--- src/rtl/pipe_pkg.sv ---
// ---------------------------------------------------------------------------
// pipe_pkg
// Shared definitions for the 5-stage core pipeline registers.
//   NOP_INSTR      : instruction encoding used as the bubble payload
//   CNT_W_DEFAULT  : default width of the per-stage squash counters
//   *_t            : packed payload layouts carried between stages
// ---------------------------------------------------------------------------
package pipe_pkg;

   localparam logic [31:0] NOP_INSTR     = 32'b0;
   localparam int          CNT_W_DEFAULT = 16;

   // Fetch -> decode: program counter plus raw instruction word.
   typedef struct packed {
      logic [31:0] pc;
      logic [31:0] instr;
   } if_id_t;

   // Decode -> execute: operands and the control bits the ALU stage needs.
   typedef struct packed {
      logic [31:0] pc;
      logic [31:0] rs1Val;
      logic [31:0] rs2Val;
      logic [31:0] imm;
      logic [4:0]  rd;
      logic [3:0]  aluOp;
      logic        regWrite;
      logic        memRead;
      logic        memWrite;
   } id_ex_t;

   // Execute -> memory: ALU result and store data.
   typedef struct packed {
      logic [31:0] aluResult;
      logic [31:0] storeData;
      logic [4:0]  rd;
      logic        regWrite;
      logic        memRead;
      logic        memWrite;
   } ex_mem_t;

   // Memory -> writeback: value to retire into the register file.
   typedef struct packed {
      logic [31:0] wbData;
      logic [4:0]  rd;
      logic        regWrite;
   } mem_wb_t;

endpackage

--- src/rtl/pipe_stage_reg.sv ---
// ---------------------------------------------------------------------------
// pipe_stage_reg
// Generic valid/ready pipeline register between two core stages, with an
// optional one-entry skid buffer, hazard freeze, branch flush and a
// saturating count of squashed entries.
//
// Parameters
//   DATA_W    : payload width
//   RESET_VAL : payload after reset and after flush (bubble encoding)
//   SKID      : 1 = main + skid entry with registered in_ready
//               0 = single entry, in_ready depends combinationally on out_ready
//   CNT_W     : squash counter width
//
// Ports
//   clk, rst    : rising-edge clock, asynchronous active-high reset
//   flush       : squash every held entry this cycle (highest priority)
//   freeze      : hold all state, block both handshakes
//   in_valid    : upstream offers in_data
//   in_ready    : stage accepts in_data this cycle
//   in_data     : upstream payload
//   out_valid   : main entry offered downstream
//   out_ready   : downstream accepts
//   out_data    : main entry payload (visible even while frozen)
//   occupancy   : number of valid entries held (0..2)
//   squash_cnt  : saturating count of valid entries killed by flush
// ---------------------------------------------------------------------------
module pipe_stage_reg
   import pipe_pkg::*;
#(
   parameter int                DATA_W    = 64,
   parameter logic [DATA_W-1:0] RESET_VAL = DATA_W'(NOP_INSTR),
   parameter bit                SKID      = 1'b1,
   parameter int                CNT_W     = CNT_W_DEFAULT
) (
   input  logic              clk,
   input  logic              rst,
   input  logic              flush,
   input  logic              freeze,
   input  logic              in_valid,
   output logic              in_ready,
   input  logic [DATA_W-1:0] in_data,
   output logic              out_valid,
   input  logic              out_ready,
   output logic [DATA_W-1:0] out_data,
   output logic [1:0]        occupancy,
   output logic [CNT_W-1:0]  squash_cnt
);

   logic              r_mainValid;
   logic [DATA_W-1:0] r_mainData;
   logic              w_skidValid;
   logic              w_inFire;
   logic              w_outFire;
   logic [1:0]        w_occupancy;
   logic [CNT_W:0]    w_squashSum;
   logic [CNT_W-1:0]  r_squashCnt;

   // The output handshake is also closed during flush so that nothing can
   // leave the stage in the same cycle it is being squashed.
   assign out_valid   = r_mainValid & ~freeze & ~flush;
   assign out_data    = r_mainData;
   assign w_inFire    = in_valid & in_ready;
   assign w_outFire   = out_valid & out_ready;
   assign w_occupancy = {1'b0, r_mainValid} + {1'b0, w_skidValid};
   assign occupancy   = w_occupancy;

   generate
      if (SKID) begin : g_skid
         logic              r_skidValid;
         logic [DATA_W-1:0] r_skidData;

         assign w_skidValid = r_skidValid;

         // Ready only looks at our own registers, which breaks the
         // combinational ready chain running back up the pipeline.
         assign in_ready = ~r_skidValid & ~freeze & ~flush;

         // Main entry refills from the skid first so older payloads always
         // leave before newer ones; the skid only catches a payload that
         // arrives while main is full and not draining.
         always_ff @(posedge clk or posedge rst) begin
            if (rst) begin
               r_mainValid <= 1'b0;
               r_mainData  <= RESET_VAL;
               r_skidValid <= 1'b0;
               r_skidData  <= RESET_VAL;
            end else if (flush) begin
               r_mainValid <= 1'b0;
               r_mainData  <= RESET_VAL;
               r_skidValid <= 1'b0;
               r_skidData  <= RESET_VAL;
            end else if (!freeze) begin
               if (!r_mainValid || w_outFire) begin
                  if (r_skidValid) begin
                     r_mainValid <= 1'b1;
                     r_mainData  <= r_skidData;
                     r_skidValid <= 1'b0;
                  end else if (w_inFire) begin
                     r_mainValid <= 1'b1;
                     r_mainData  <= in_data;
                  end else begin
                     r_mainValid <= 1'b0;
                  end
               end else if (w_inFire) begin
                  r_skidValid <= 1'b1;
                  r_skidData  <= in_data;
               end
            end
         end
      end else begin : g_noSkid
         assign w_skidValid = 1'b0;

         // Single entry: we may accept while full only if the current
         // occupant leaves in the same cycle.
         assign in_ready = (~r_mainValid | out_ready) & ~freeze & ~flush;

         // Load on accept, empty on a drain with nothing arriving behind it.
         always_ff @(posedge clk or posedge rst) begin
            if (rst) begin
               r_mainValid <= 1'b0;
               r_mainData  <= RESET_VAL;
            end else if (flush) begin
               r_mainValid <= 1'b0;
               r_mainData  <= RESET_VAL;
            end else if (!freeze) begin
               if (w_inFire) begin
                  r_mainValid <= 1'b1;
                  r_mainData  <= in_data;
               end else if (w_outFire) begin
                  r_mainValid <= 1'b0;
               end
            end
         end
      end
   endgenerate

   // Sum is one bit wider than the counter so a carry out marks overflow.
   assign w_squashSum = {1'b0, r_squashCnt} + (CNT_W+1)'(w_occupancy);

   // Squash counter: adds every valid entry killed by a flush and sticks at
   // all-ones instead of wrapping.
   always_ff @(posedge clk or posedge rst) begin
      if (rst) begin
         r_squashCnt <= '0;
      end else if (flush) begin
         r_squashCnt <= w_squashSum[CNT_W] ? '1 : w_squashSum[CNT_W-1:0];
      end
   end

   assign squash_cnt = r_squashCnt;

endmodule

--- config.mk ---
export PLATFORM = asap7
export DESIGN_NAME = pipe_stage_reg
export DESIGN_NICKNAME = d
export VERILOG_FILES = /design/src/rtl/pipe_pkg.sv /design/src/rtl/pipe_stage_reg.sv
export SDC_FILE = /design/constraint.sdc
export NUM_CORES = 1
export LEC_CHECK = 0
export ABC_CLOCK_PERIOD_IN_PS = 540
export BUFFER_PORTS_ARGS = -buffer_cell BUFx2_ASAP7_75t_R
export CORE_MARGIN = 1.5
export CORE_UTILIZATION = 50
export CORNER = TC
export CTS_CLUSTER_DIAMETER = 50
export DETAILED_ROUTE_END_ITERATION = 16
export PLACE_DENSITY = 0.82
export SETUP_SLACK_MARGIN = 15.0
export SYNTH_ARGS = -nofsm -noshare
export SYNTH_HDL_FRONTEND = slang
export SYNTH_SLANG_ARGS = --single-unit
--- constraint.sdc ---
# times in ps, capacitances in fF
create_clock -name clk -period 540 [get_ports clk]
set_input_delay 27 -clock clk [delete_from_list [all_inputs] [get_ports clk]]
set_output_delay 27 -clock clk [all_outputs]
set_load 1 [all_outputs]
Word level (Yosys, flattened, before mapping)
Index checks and enable logic that the tools add are counted.
Widths: inputs -> output; s select.
{"block": "classes", "add_sub_neg": 2, "n_eq_ne": 2, "muxes": 18, "bitwise_logic": 9, "reduce_logical": 10}
{"op": "$mux 64", "count": 8}
{"op": "$add 16x2->17", "count": 1}
{"op": "$mux 16", "count": 1}
{"op": "$mux 1", "count": 9}
{"op": "$and 1x1->1", "count": 6}
{"op": "$reduce_and 3->1", "count": 2}
{"op": "$reduce_bool 3->1", "count": 2}
{"op": "$ne 2x2->1 const B", "count": 2}
{"op": "$reduce_and 2->1", "count": 2}
{"op": "$reduce_bool 2->1", "count": 2}
{"op": "$not 1->1", "count": 3}
{"op": "$add 1x1->2", "count": 1}
{"op": "$logic_not 1->1", "count": 1}
{"op": "$logic_or 1x1->1", "count": 1}
{"block": "word_totals", "ff_bits": 146, "inputBits": 70}

Depth between registers and ports, before layout
Gate-level depths: netlist (run 1).
{"block": "depth", "depth_word": 9, "depth_mapped": 8, "ltp_nobuf": 5}

Least setup slack after synthesis (run 1)
No wires, ideal clock.
{"block": "synth_timing", "kind": "reg2reg", "start": "register r_mainValid", "end": "register r_squashCnt[12] (netlist: squash_cnt[12])", "setup_ps": 8.4, "arrival_ps": 292.0, "required_time_ps": 531.6, "slack_ps": 239.6, "stages_incl_launch_ff": 7, "n_path_buf": 1, "period_less_slack_ps": 300.4, "cell_sequence": "DFFASRHQNx1 > FAx1 > INVx1 > OR5x1 > BUFx2 > OR5x1 > OA21x2"}
{"block": "synth_between", "elab_chain_len": 3}
{"element": "start: declaration", "line_no": "pipe_stage_reg.sv:49", "rtl": "logic r_mainValid;"}
{"element": "start signal: assignment", "line_no": "pipe_stage_reg.sv:83", "rtl": "r_mainValid <= 1'b0;"}
{"element": "start signal: assignment", "line_no": "pipe_stage_reg.sv:88", "rtl": "r_mainValid <= 1'b0;"}
{"element": "start signal: assignment", "line_no": "pipe_stage_reg.sv:95", "rtl": "r_mainValid <= 1'b1;"}
{"element": "$add 1x1->2", "line_no": "pipe_stage_reg.sv:64", "rtl": "assign w_occupancy = {1'b0, r_mainValid} + {1'b0, w_skidValid};"}
{"element": "$add 16x2->17", "line_no": "pipe_stage_reg.sv:138", "rtl": "assign w_squashSum = {1'b0, r_squashCnt} + (CNT_W+1)'(w_occupancy);"}
{"element": "$mux 16", "line_no": "pipe_stage_reg.sv:146", "rtl": "r_squashCnt <= w_squashSum[CNT_W] ? '1 : w_squashSum[CNT_W-1:0];"}
{"element": "end signal: assignment", "line_no": "pipe_stage_reg.sv:146"}
{"element": "end: declaration", "line_no": "pipe_stage_reg.sv:56", "rtl": "logic [CNT_W-1:0] r_squashCnt;"}
No other way between the ends.
A chain may end at the register's enable or synchronous reset.

Worst setup path after layout (run 1)
{"block": "layout_timing", "start": "register g_skid.r_skidValid", "end": "register g_skid.r_skidData[42]"}
{"block": "layout_between", "elab_chain_len": 6}
{"element": "start: declaration", "line_no": "pipe_stage_reg.sv:69", "rtl": "logic r_skidValid;"}
{"element": "start signal: assignment", "line_no": "pipe_stage_reg.sv:85", "rtl": "r_skidValid <= 1'b0;"}
{"element": "start signal: assignment", "line_no": "pipe_stage_reg.sv:90", "rtl": "r_skidValid <= 1'b0;"}
{"element": "start signal: assignment", "line_no": "pipe_stage_reg.sv:97", "rtl": "r_skidValid <= 1'b0;"}
{"element": "$not 1->1", "line_no": "pipe_stage_reg.sv:76", "rtl": "assign in_ready = ~r_skidValid & ~freeze & ~flush;"}
{"element": "$and 1x1->1 (2 in a row)", "line_no": "pipe_stage_reg.sv:76"}
{"element": "$and 1x1->1", "line_no": "pipe_stage_reg.sv:62", "rtl": "assign w_inFire = in_valid & in_ready;"}
{"element": "$reduce_bool 2->1 (no line)"}
{"element": "$reduce_and 3->1 (no line)"}
{"element": "end signal: assignment", "line_no": "pipe_stage_reg.sv:106", "rtl": "r_skidData <= in_data;"}
{"element": "end: declaration", "line_no": "pipe_stage_reg.sv:70", "rtl": "logic [DATA_W-1:0] r_skidData;"}
No other way between the ends.

==> metrics.log, run 1 <==
INFO  metric result_of_the_run = finished, final reports clean
INFO  metric cts-buffers-inserted = 17
INFO  metric p_int = 0.477 mW
INFO  metric port_buffers = 153
INFO  metric layout.filler_cells = 1009
INFO  metric fin_util = 67.1%
INFO  metric layoutNonFillerInstCount = 1326
INFO  metric p_switching = 0.224 mW
INFO  metric syn_avg_cell_area = 0.143 sq um
INFO  metric floorplan.initialDensity = 50.6%
INFO  metric cts.root.buffer_cell = BUFx4
INFO  metric post_synth_main_area_contributors = DFFASRHQNx1, AO21x1, OAI21x1, OA21x2, NOR2x1
INFO  metric clk_pin_slew_worst_paths = 15 ps
INFO  metric seq_area_frac_synth = 51.0%
INFO  metric pin_count_of_the_biggest_net_entering_global_routing = 111
INFO  metric timing.setup.critical_path_class = register to register
INFO  metric ys_seq_elements = 146
INFO  metric grt_util_all_layers = 9.39%
INFO  metric placed_cells = 1109
INFO  metric fin_setup_tns = 0 ps
INFO  metric syn_inst = 756
INFO  metric seq_power_share = 35.0%
INFO  metric leftover_overflow_at_the_end_of_global_routing = 0
INFO  metric boundaryPins = 154
INFO  metric worst_setup_path_end_kind = register
INFO  metric timing.critical_path.fanout_max = 62
INFO  metric via_per_inst = 6.63
INFO  metric initial_drc_count = 171
INFO  metric drt-m2-wl = 858 um
INFO  metric grt_pass1_wl = 3.99 mm
INFO  metric drcViolationCount = 0
INFO  metric layout_worst_path_cycle_share = 75.4%
INFO  metric preCtsSetupSlack = 174 ps
INFO  metric post_cts.repair.setup_buffers = 0
INFO  metric die_width = 17.7 um
INFO  metric netlist-cell-type-count = 28
INFO  metric clk_latency = 83 ps
INFO  metric hold_viol_final = 0
INFO  metric finalSetupViolCount = 0
INFO  metric tightestPinTransition = 284 ps
INFO  metric netlist.top_cell.by_area = DFFASRHQNx1
INFO  metric h-tree-depth = 4
INFO  metric layout_min_cycle_time = 407 ps
INFO  metric post_synth_instance_area = 108 sq um
INFO  metric slew-limit-headroom = 11.2%
INFO  metric die_height = 17.7 um
INFO  metric layout-drive-gt1-share = 37.9%
INFO  metric finalWorstSetupSlack = 133 ps
INFO  metric mostFrequentLayoutCell = BUFx2
INFO  metric power_frac_clock = 42.6%
INFO  metric layout_common_cells = BUFx2, DFFASRHQNx1, TIEHIx1, AO21x1, INVx1
INFO  metric postRouteAntennaNets = 0
INFO  metric die-area = 314 sq um
INFO  metric dr_wl_m3 = 1.28 mm
INFO  metric post_drt_wl_per_cell = 1.87 um
INFO  metric yosys_warnings = 1
INFO  metric firstDrtPassIters = 3
INFO  metric hold_path.class = input pin to register
INFO  metric cts_sinks = 146
INFO  metric timing.final.max_slew_violations = 0
INFO  metric syn2layout_area_growth = 32.6%
INFO  metric power_density = 4880 mW/mm^2
INFO  metric hpwl = 1.52 mm
INFO  metric design.final.nets = 1279
INFO  metric maxClockFrequency = 2.46 GHz
INFO  metric part_of_the_power_in_combinational_logic = 22.4%
INFO  metric cp.required = 605 ps
INFO  metric arrival = 472 ps
INFO  metric place.gp.congestion = 0.547
INFO  metric cts_tree = built
INFO  metric power_leakage = 108 nW
INFO  metric ctsLongestPathBuffers = 2
INFO  metric worst_setup_path_start_kind = register
INFO  metric irDropWorstVdd = 0.00226 V
INFO  metric total_wirelength = 2.48 mm
INFO  metric cap_violations = 0
INFO  metric grt_setup_unrepaired = false
INFO  metric design.core.area = 214 sq um
INFO  metric std_cell_rows = 54
INFO  metric vias = 8791
INFO  metric clock-skew-final = 5.11 ps
INFO  metric dr_wl_m4 = 257 um
INFO  metric antenna-diode-count = 0
INFO  metric switch_share = 31.9%
INFO  metric synthDominantCellAreaShare = 51.0%
INFO  metric grt_pass1_vias = 8291
## layout make-up
class	count	area (sq um)	share of cell area (%)
clock inverters	6	0.525	0.365
tie cells	146	6.39	4.44
well taps	108	3.15	2.19
clock buffers	23	4.46	3.10
flip-flops and latches	146	55.3	38.5
repair buffers	350	25.9	18.0
multi-input cells	458	44.0	30.6
inverters	89	3.95	2.75
## worst paths after layout
| check | start | slack (ps) | cells after the start | endpoint |
|---|---|---|---|---|
| max | g_skid.r_skidValid | 133 | 7 | g_skid.r_skidData[42] |
| min | in_data[2] | 4 | 4 | g_skid.r_skidData[2] |
| max reg2reg | g_skid.r_skidValid | 133 | 7 | g_skid.r_skidData[42] |
| min reg2reg | squash_cnt[15] | 59 | 1 | squash_cnt[15] |
| max in group asynchronous | rst | 394 | 5 | squash_cnt[6] |
| min in group asynchronous | rst | 4 | 4 | out_data[51] |
## synthesized netlist by cell type
master,count
XNOR2x2,2
AND3x1,67
NOR2x1,68
AO21x1,141
DFFASRHQNx1,146
OR2x2,6
OR4x1,4
INVx1,89
OR3x1,11
NAND2x1,3
AND2x2,1
OR4x2,1
BUFx2,46
XOR2x2,1
OA21x2,67
BUFx3,4
AND5x1,1
OR5x1,6
BUFx6f,1
AOI21x1,3
OA211x2,2
TIEHIx1,1
FAx1,1
NOR3x1,1
BUFx4f,5
OAI21x1,71
MAJx2,1
BUFx5,6
## power by group through the flow
stage	Clock, mW	Sequential [mW]	Combinational, mW
after floorplan	0	0.246	0.101
after global placement	0	0.250	0.133
after detailed placement	0	0.250	0.135
after CTS	0.301	0.246	0.153
after global routing	0.310	0.247	0.166
final	0.299	0.246	0.157
## cell families (layout without fill, tap and decap cells)
group / after synthesis / in the layout / share of synthesized area [%]
xor+xnor: 3 / 3 / 0.444
other cells: 1 / 146 / 0.0403
compound gates: 284 / 284 / 25.9
buf+inv: 151 / 468 / 8.32
fa+ha+maj: 2 / 2 / 0.309
simple gates: 169 / 169 / 14.0
flops: 146 / 146 / 51.0
## metrics by stage
stage          total power [mW]  cell area [sq um]  hold WS (ps)
6_report                  0.701                144          3.95
5_1_grt                   0.724                144        -0.552
4_1_cts                   0.700                142        0.0629
3_5_place_dp              0.385                125          55.6
3_3_place_gp              0.383                125          55.4
2_1_floorplan             0.347                115          37.7
## state kept, by name (all words and copies together) (netlist names)
register,flops
out_data,64
g_skid.r_skidData,64
g_skid.r_skidValid,1
squash_cnt,16
r_mainValid,1
## critical path: stages, from the launching register on
cell and delay, ps:
DFFASRHQNx1 63, BUFx3 50, INVx1 25, OR5x1 50, BUFx3 58, OAI21x1 29, OA21x2 27, BUFx2 19
## timing repair
action / in CTS / in global routing
hold buffers: 163 / 25
endpoints found under the hold margin: 207 / 25
gates resized for setup: 0 / 0
## routing by layer
| metal | up-vias | global-route usage [%] | share of wire, % |
|---|---|---|---|
| M3 | 610 | 19.5 | 52 |
| M7 | - | 0 | 0 |
| M2 | 4804 | 20.9 | 35 |
| M1 | 3277 | - | - |
| M5 | 0 | 2.58 | 3.4 |
| M4 | 100 | 2.76 | 10 |
| M6 | 0 | 0 | 0 |
No activity file was read; power rests on OpenSTA's default activity.
==> run 2, diff against run 1 <==
--- a/config.mk
+++ b/config.mk
@@ -5,7 +5,7 @@
 export SDC_FILE = /design/constraint.sdc
 export NUM_CORES = 1
 export LEC_CHECK = 0
-export ABC_CLOCK_PERIOD_IN_PS = 540
+export ABC_CLOCK_PERIOD_IN_PS = 400
 export BUFFER_PORTS_ARGS = -buffer_cell BUFx2_ASAP7_75t_R
 export CORE_MARGIN = 1.5
 export CORE_UTILIZATION = 50
==> constraint.sdc (replaced) <==
# times in ps, capacitances in fF
create_clock -name clk -period 400 [get_ports clk]
set_input_delay 20 -clock clk [delete_from_list [all_inputs] [get_ports clk]]
set_output_delay 20 -clock clk [all_outputs]
set_load 1 [all_outputs]
==> metrics.log, run 2 (same netlist as run 1, synthesis figures left out) <==
INFO  metric result_of_the_run = finished, violations left (was finished, final reports clean)
INFO  metric failed_checks = slew limit
INFO  metric worst_r2r_endpoint = out_data[62] (was g_skid.r_skidData[42])
INFO  metric hold_path.class = input pin to register (unchanged)
INFO  metric antenna-diode-count = 0 (unchanged)
INFO  metric dr_wl_m3 = 1.28 mm (about the same)
INFO  metric layout_worst_path_cycle_share = 98.1% (was 75.4%)
INFO  metric post_drt_wl_per_cell = 1.83 um (was 1.87 um)
INFO  metric finalSetupViolCount = 0 (unchanged)
INFO  metric die_height = 17.7 um (unchanged)
INFO  metric final-seq-area = 55.3 sq um (unchanged)
INFO  metric post_cts_hold_buffer_count = 205 (was 163)
INFO  metric hold_path_startpoint = in_data[47] (was in_data[2])
INFO  metric dr_wl_m4 = 273 um (was 257 um)
INFO  metric hold_viol_final = 0 (unchanged)
INFO  metric place.gp.congestion = 0.541 (was 0.547)
INFO  metric worst_setup_path_start_kind = register (unchanged)
INFO  metric syn2layout_area_growth = 34.3% (was 32.6%)
INFO  metric hold_path_depth = 5 (was 4)
INFO  metric post_cts.repair.setup_buffers = 0 (unchanged)
INFO  metric vias = 8814 (was 8791)
INFO  metric drt-m2-wl = 825 um (was 858 um)
INFO  metric cp_common_cell = AO21x1 (was BUFx3)
INFO  metric design.final.nets = 1301 (was 1279)
INFO  metric slew-limit-headroom = -25.7% (was 11.2%)
INFO  metric critPathSlowestCell = DFFASRHQNx1 (unchanged)
INFO  metric slowest_delay = 85 ps (was 63 ps)
INFO  metric mostFrequentLayoutCell = BUFx2 (unchanged)
INFO  metric layout-drive-gt1-share = 39.2% (was 37.9%)
INFO  metric firstDrtPassIters = 4 (was 3)
INFO  metric floorplan.initialDensity = 50.6% (unchanged)
INFO  metric grt_util_all_layers = 9.59% (was 9.39%)
INFO  metric holdWs = 5.10 ps (was 3.95 ps)
INFO  metric ctsLongestPathBuffers = 2 (unchanged)
INFO  metric maxClockFrequency = 2.55 GHz (was 2.46 GHz)
INFO  metric worst_setup_path_end_kind = register (unchanged)
INFO  metric leftover_overflow_at_the_end_of_global_routing = 0 (unchanged)
INFO  metric clk_pin_slew_worst_paths = 17 ps (was 15 ps)
INFO  metric layout_common_cells = BUFx2, DFFASRHQNx1, TIEHIx1, AO21x1, INVx1 (unchanged)
INFO  metric power_density = 6490 mW/mm^2 (was 4880 mW/mm^2)
INFO  metric boundaryPins = 154 (unchanged)
INFO  metric clk_latency = 83 ps (about the same)
INFO  metric hold_path_end = out_data[47] (was g_skid.r_skidData[2])
INFO  metric cts_sinks = 146 (unchanged)
INFO  metric total_wirelength = 2.47 mm (was 2.48 mm)
INFO  metric cap_violations = 0 (unchanged)
INFO  metric arrival = 468 ps (was 472 ps)
INFO  metric cts.root.buffer_cell = BUFx4 (unchanged)
INFO  metric die_width = 17.7 um (unchanged)
INFO  metric h-tree-depth = 4 (unchanged)
INFO  metric grt_pass1_vias = 8399 (was 8291)
INFO  metric layout_min_cycle_time = 393 ps (was 407 ps)
INFO  metric cts-buffers-inserted = 17 (unchanged)
INFO  metric cts-resized-gates = 0 (unchanged)
INFO  metric finalWorstSetupSlack = 7.47 ps (was 133 ps)
INFO  metric cp.required = 475 ps (was 605 ps)
INFO  metric power_leakage = 113 nW (was 108 nW)
INFO  metric clock-skew-final = 5.11 ps (about the same)
INFO  metric hpwl = 1.53 mm (was 1.52 mm)
INFO  metric grt_setup_unrepaired = false (unchanged)
INFO  metric std_cell_rows = 54 (unchanged)
INFO  metric design.core.area = 214 sq um (unchanged)
INFO  metric grt_pass1_wl = 4.06 mm (was 3.99 mm)
INFO  metric layout.filler_cells = 1065 (was 1009)
INFO  metric port_buffers = 153 (unchanged)
INFO  metric path_cells = BUFx6f, NOR2x1, AO21x1, AND3x1, AO21x1 (was BUFx3, INVx1, OR5x1, BUFx3, OAI21x1, OA21x2, BUFx2)
INFO  metric timing.setup.critical_path_class = register to register (unchanged)
INFO  metric ff2ff_setup_slack = 7 ps (was 133 ps)
INFO  metric via_per_inst = 6.52 (was 6.63)
INFO  metric cts_tree = built (unchanged)
INFO  metric irDropWorstVdd = 0.00284 V (was 0.00226 V)
INFO  metric timing.critical_path.fanout_max = 112 (was 62)
INFO  metric reg2regPathDepth = 5 (was 7)
INFO  metric postRouteAntennaNets = 0 (unchanged)
INFO  metric drcViolationCount = 0 (unchanged)
INFO  metric timing.final.max_slew_violations = 68 (was 0)
INFO  metric die-area = 314 sq um (unchanged)
INFO  metric initial_drc_count = 187 (was 171)
INFO  metric tightestPinTransition = 402 ps (was 284 ps)
INFO  metric preCtsSetupSlack = 75.3 ps (was 174 ps)
INFO  metric timing.rr.start = g_skid.r_skidValid (unchanged)
INFO  metric fin_setup_tns = 0 ps (unchanged)
INFO  metric pin_count_of_the_biggest_net_entering_global_routing = 113 (was 111)
INFO  metric multiInputGateArea = 44.0 sq um (unchanged)
INFO  metric top_signal_layer_used = M5 (unchanged)
==> run 2: cell count changes in the layout (fill, tap and decap cells not counted), sizes merged <==
cell	delta
BUF	+21
INV	+4
==> run 2: worst max path at each step <==
stage / slack, ps / cells after the start / to / from
floorplan: 100 / 6 / squash_cnt[12] / r_mainValid
global route: 28 / 6 / g_skid.r_skidData[44] / r_mainValid
CTS: 63 / 6 / g_skid.r_skidData[42] / r_mainValid
finish: 7 / 5 / out_data[62] / g_skid.r_skidValid
detailed placement: 75 / 5 / out_data[62] / r_mainValid
global placement: 79 / 5 / out_data[30] / r_mainValid
==> run 2: power breakdown <==
part | internal [mW] | total [mW] | switching, mW | leakage, nW
combinational | 0.103 | 0.212 | 0.108 | 84.0
clock | 0.223 | 0.401 | 0.179 | 7.14
sequential | 0.305 | 0.331 | 0.0268 | 21.8
==> run 2: per-layer routing <==
| layer | vias to the layer above | global-route usage, % |
|---|---|---|
| M1 | 3324 | - |
| M2 | 4738 | 20.8 |
| M7 | - | 0 |
| M3 | 636 | 20.1 |
| M4 | 116 | 2.90 |
| M6 | 0 | 0 |
| M5 | 0 | 3.05 |
==> run 2: worst max-delay path: cells and delay by family, from the launching register on <==
kind | cells | cell delay [ps]
flops | 1 | 85
simple gates | 2 | 72
compound gates | 2 | 55
buf+inv | 1 | 48
==> run 2: final cells by class <==
type | instances | share of cell area, %
clock inverters | 10 | 0.611
multi-input cells | 458 | 30.2
flip-flops and latches | 146 | 38.0
inverters | 89 | 2.71
tie cells | 146 | 4.39
well taps | 108 | 2.16
clock buffers | 22 | 2.83
repair buffers | 372 | 19.0
==> run 2: stage by stage <==
stage / power, mW / cell area [sq um] / utilization [%] / cells
global route: 0.976 / 146 / 68.0 / 1351
CTS: 0.947 / 146 / 67.9 / 1350
finish: 0.945 / 146 / 68.0 / 1351
global placement: 0.518 / 126 / 58.6 / 1113
floorplan: 0.468 / 115 / - / 901
detailed placement: 0.519 / 126 / 58.6 / 1113
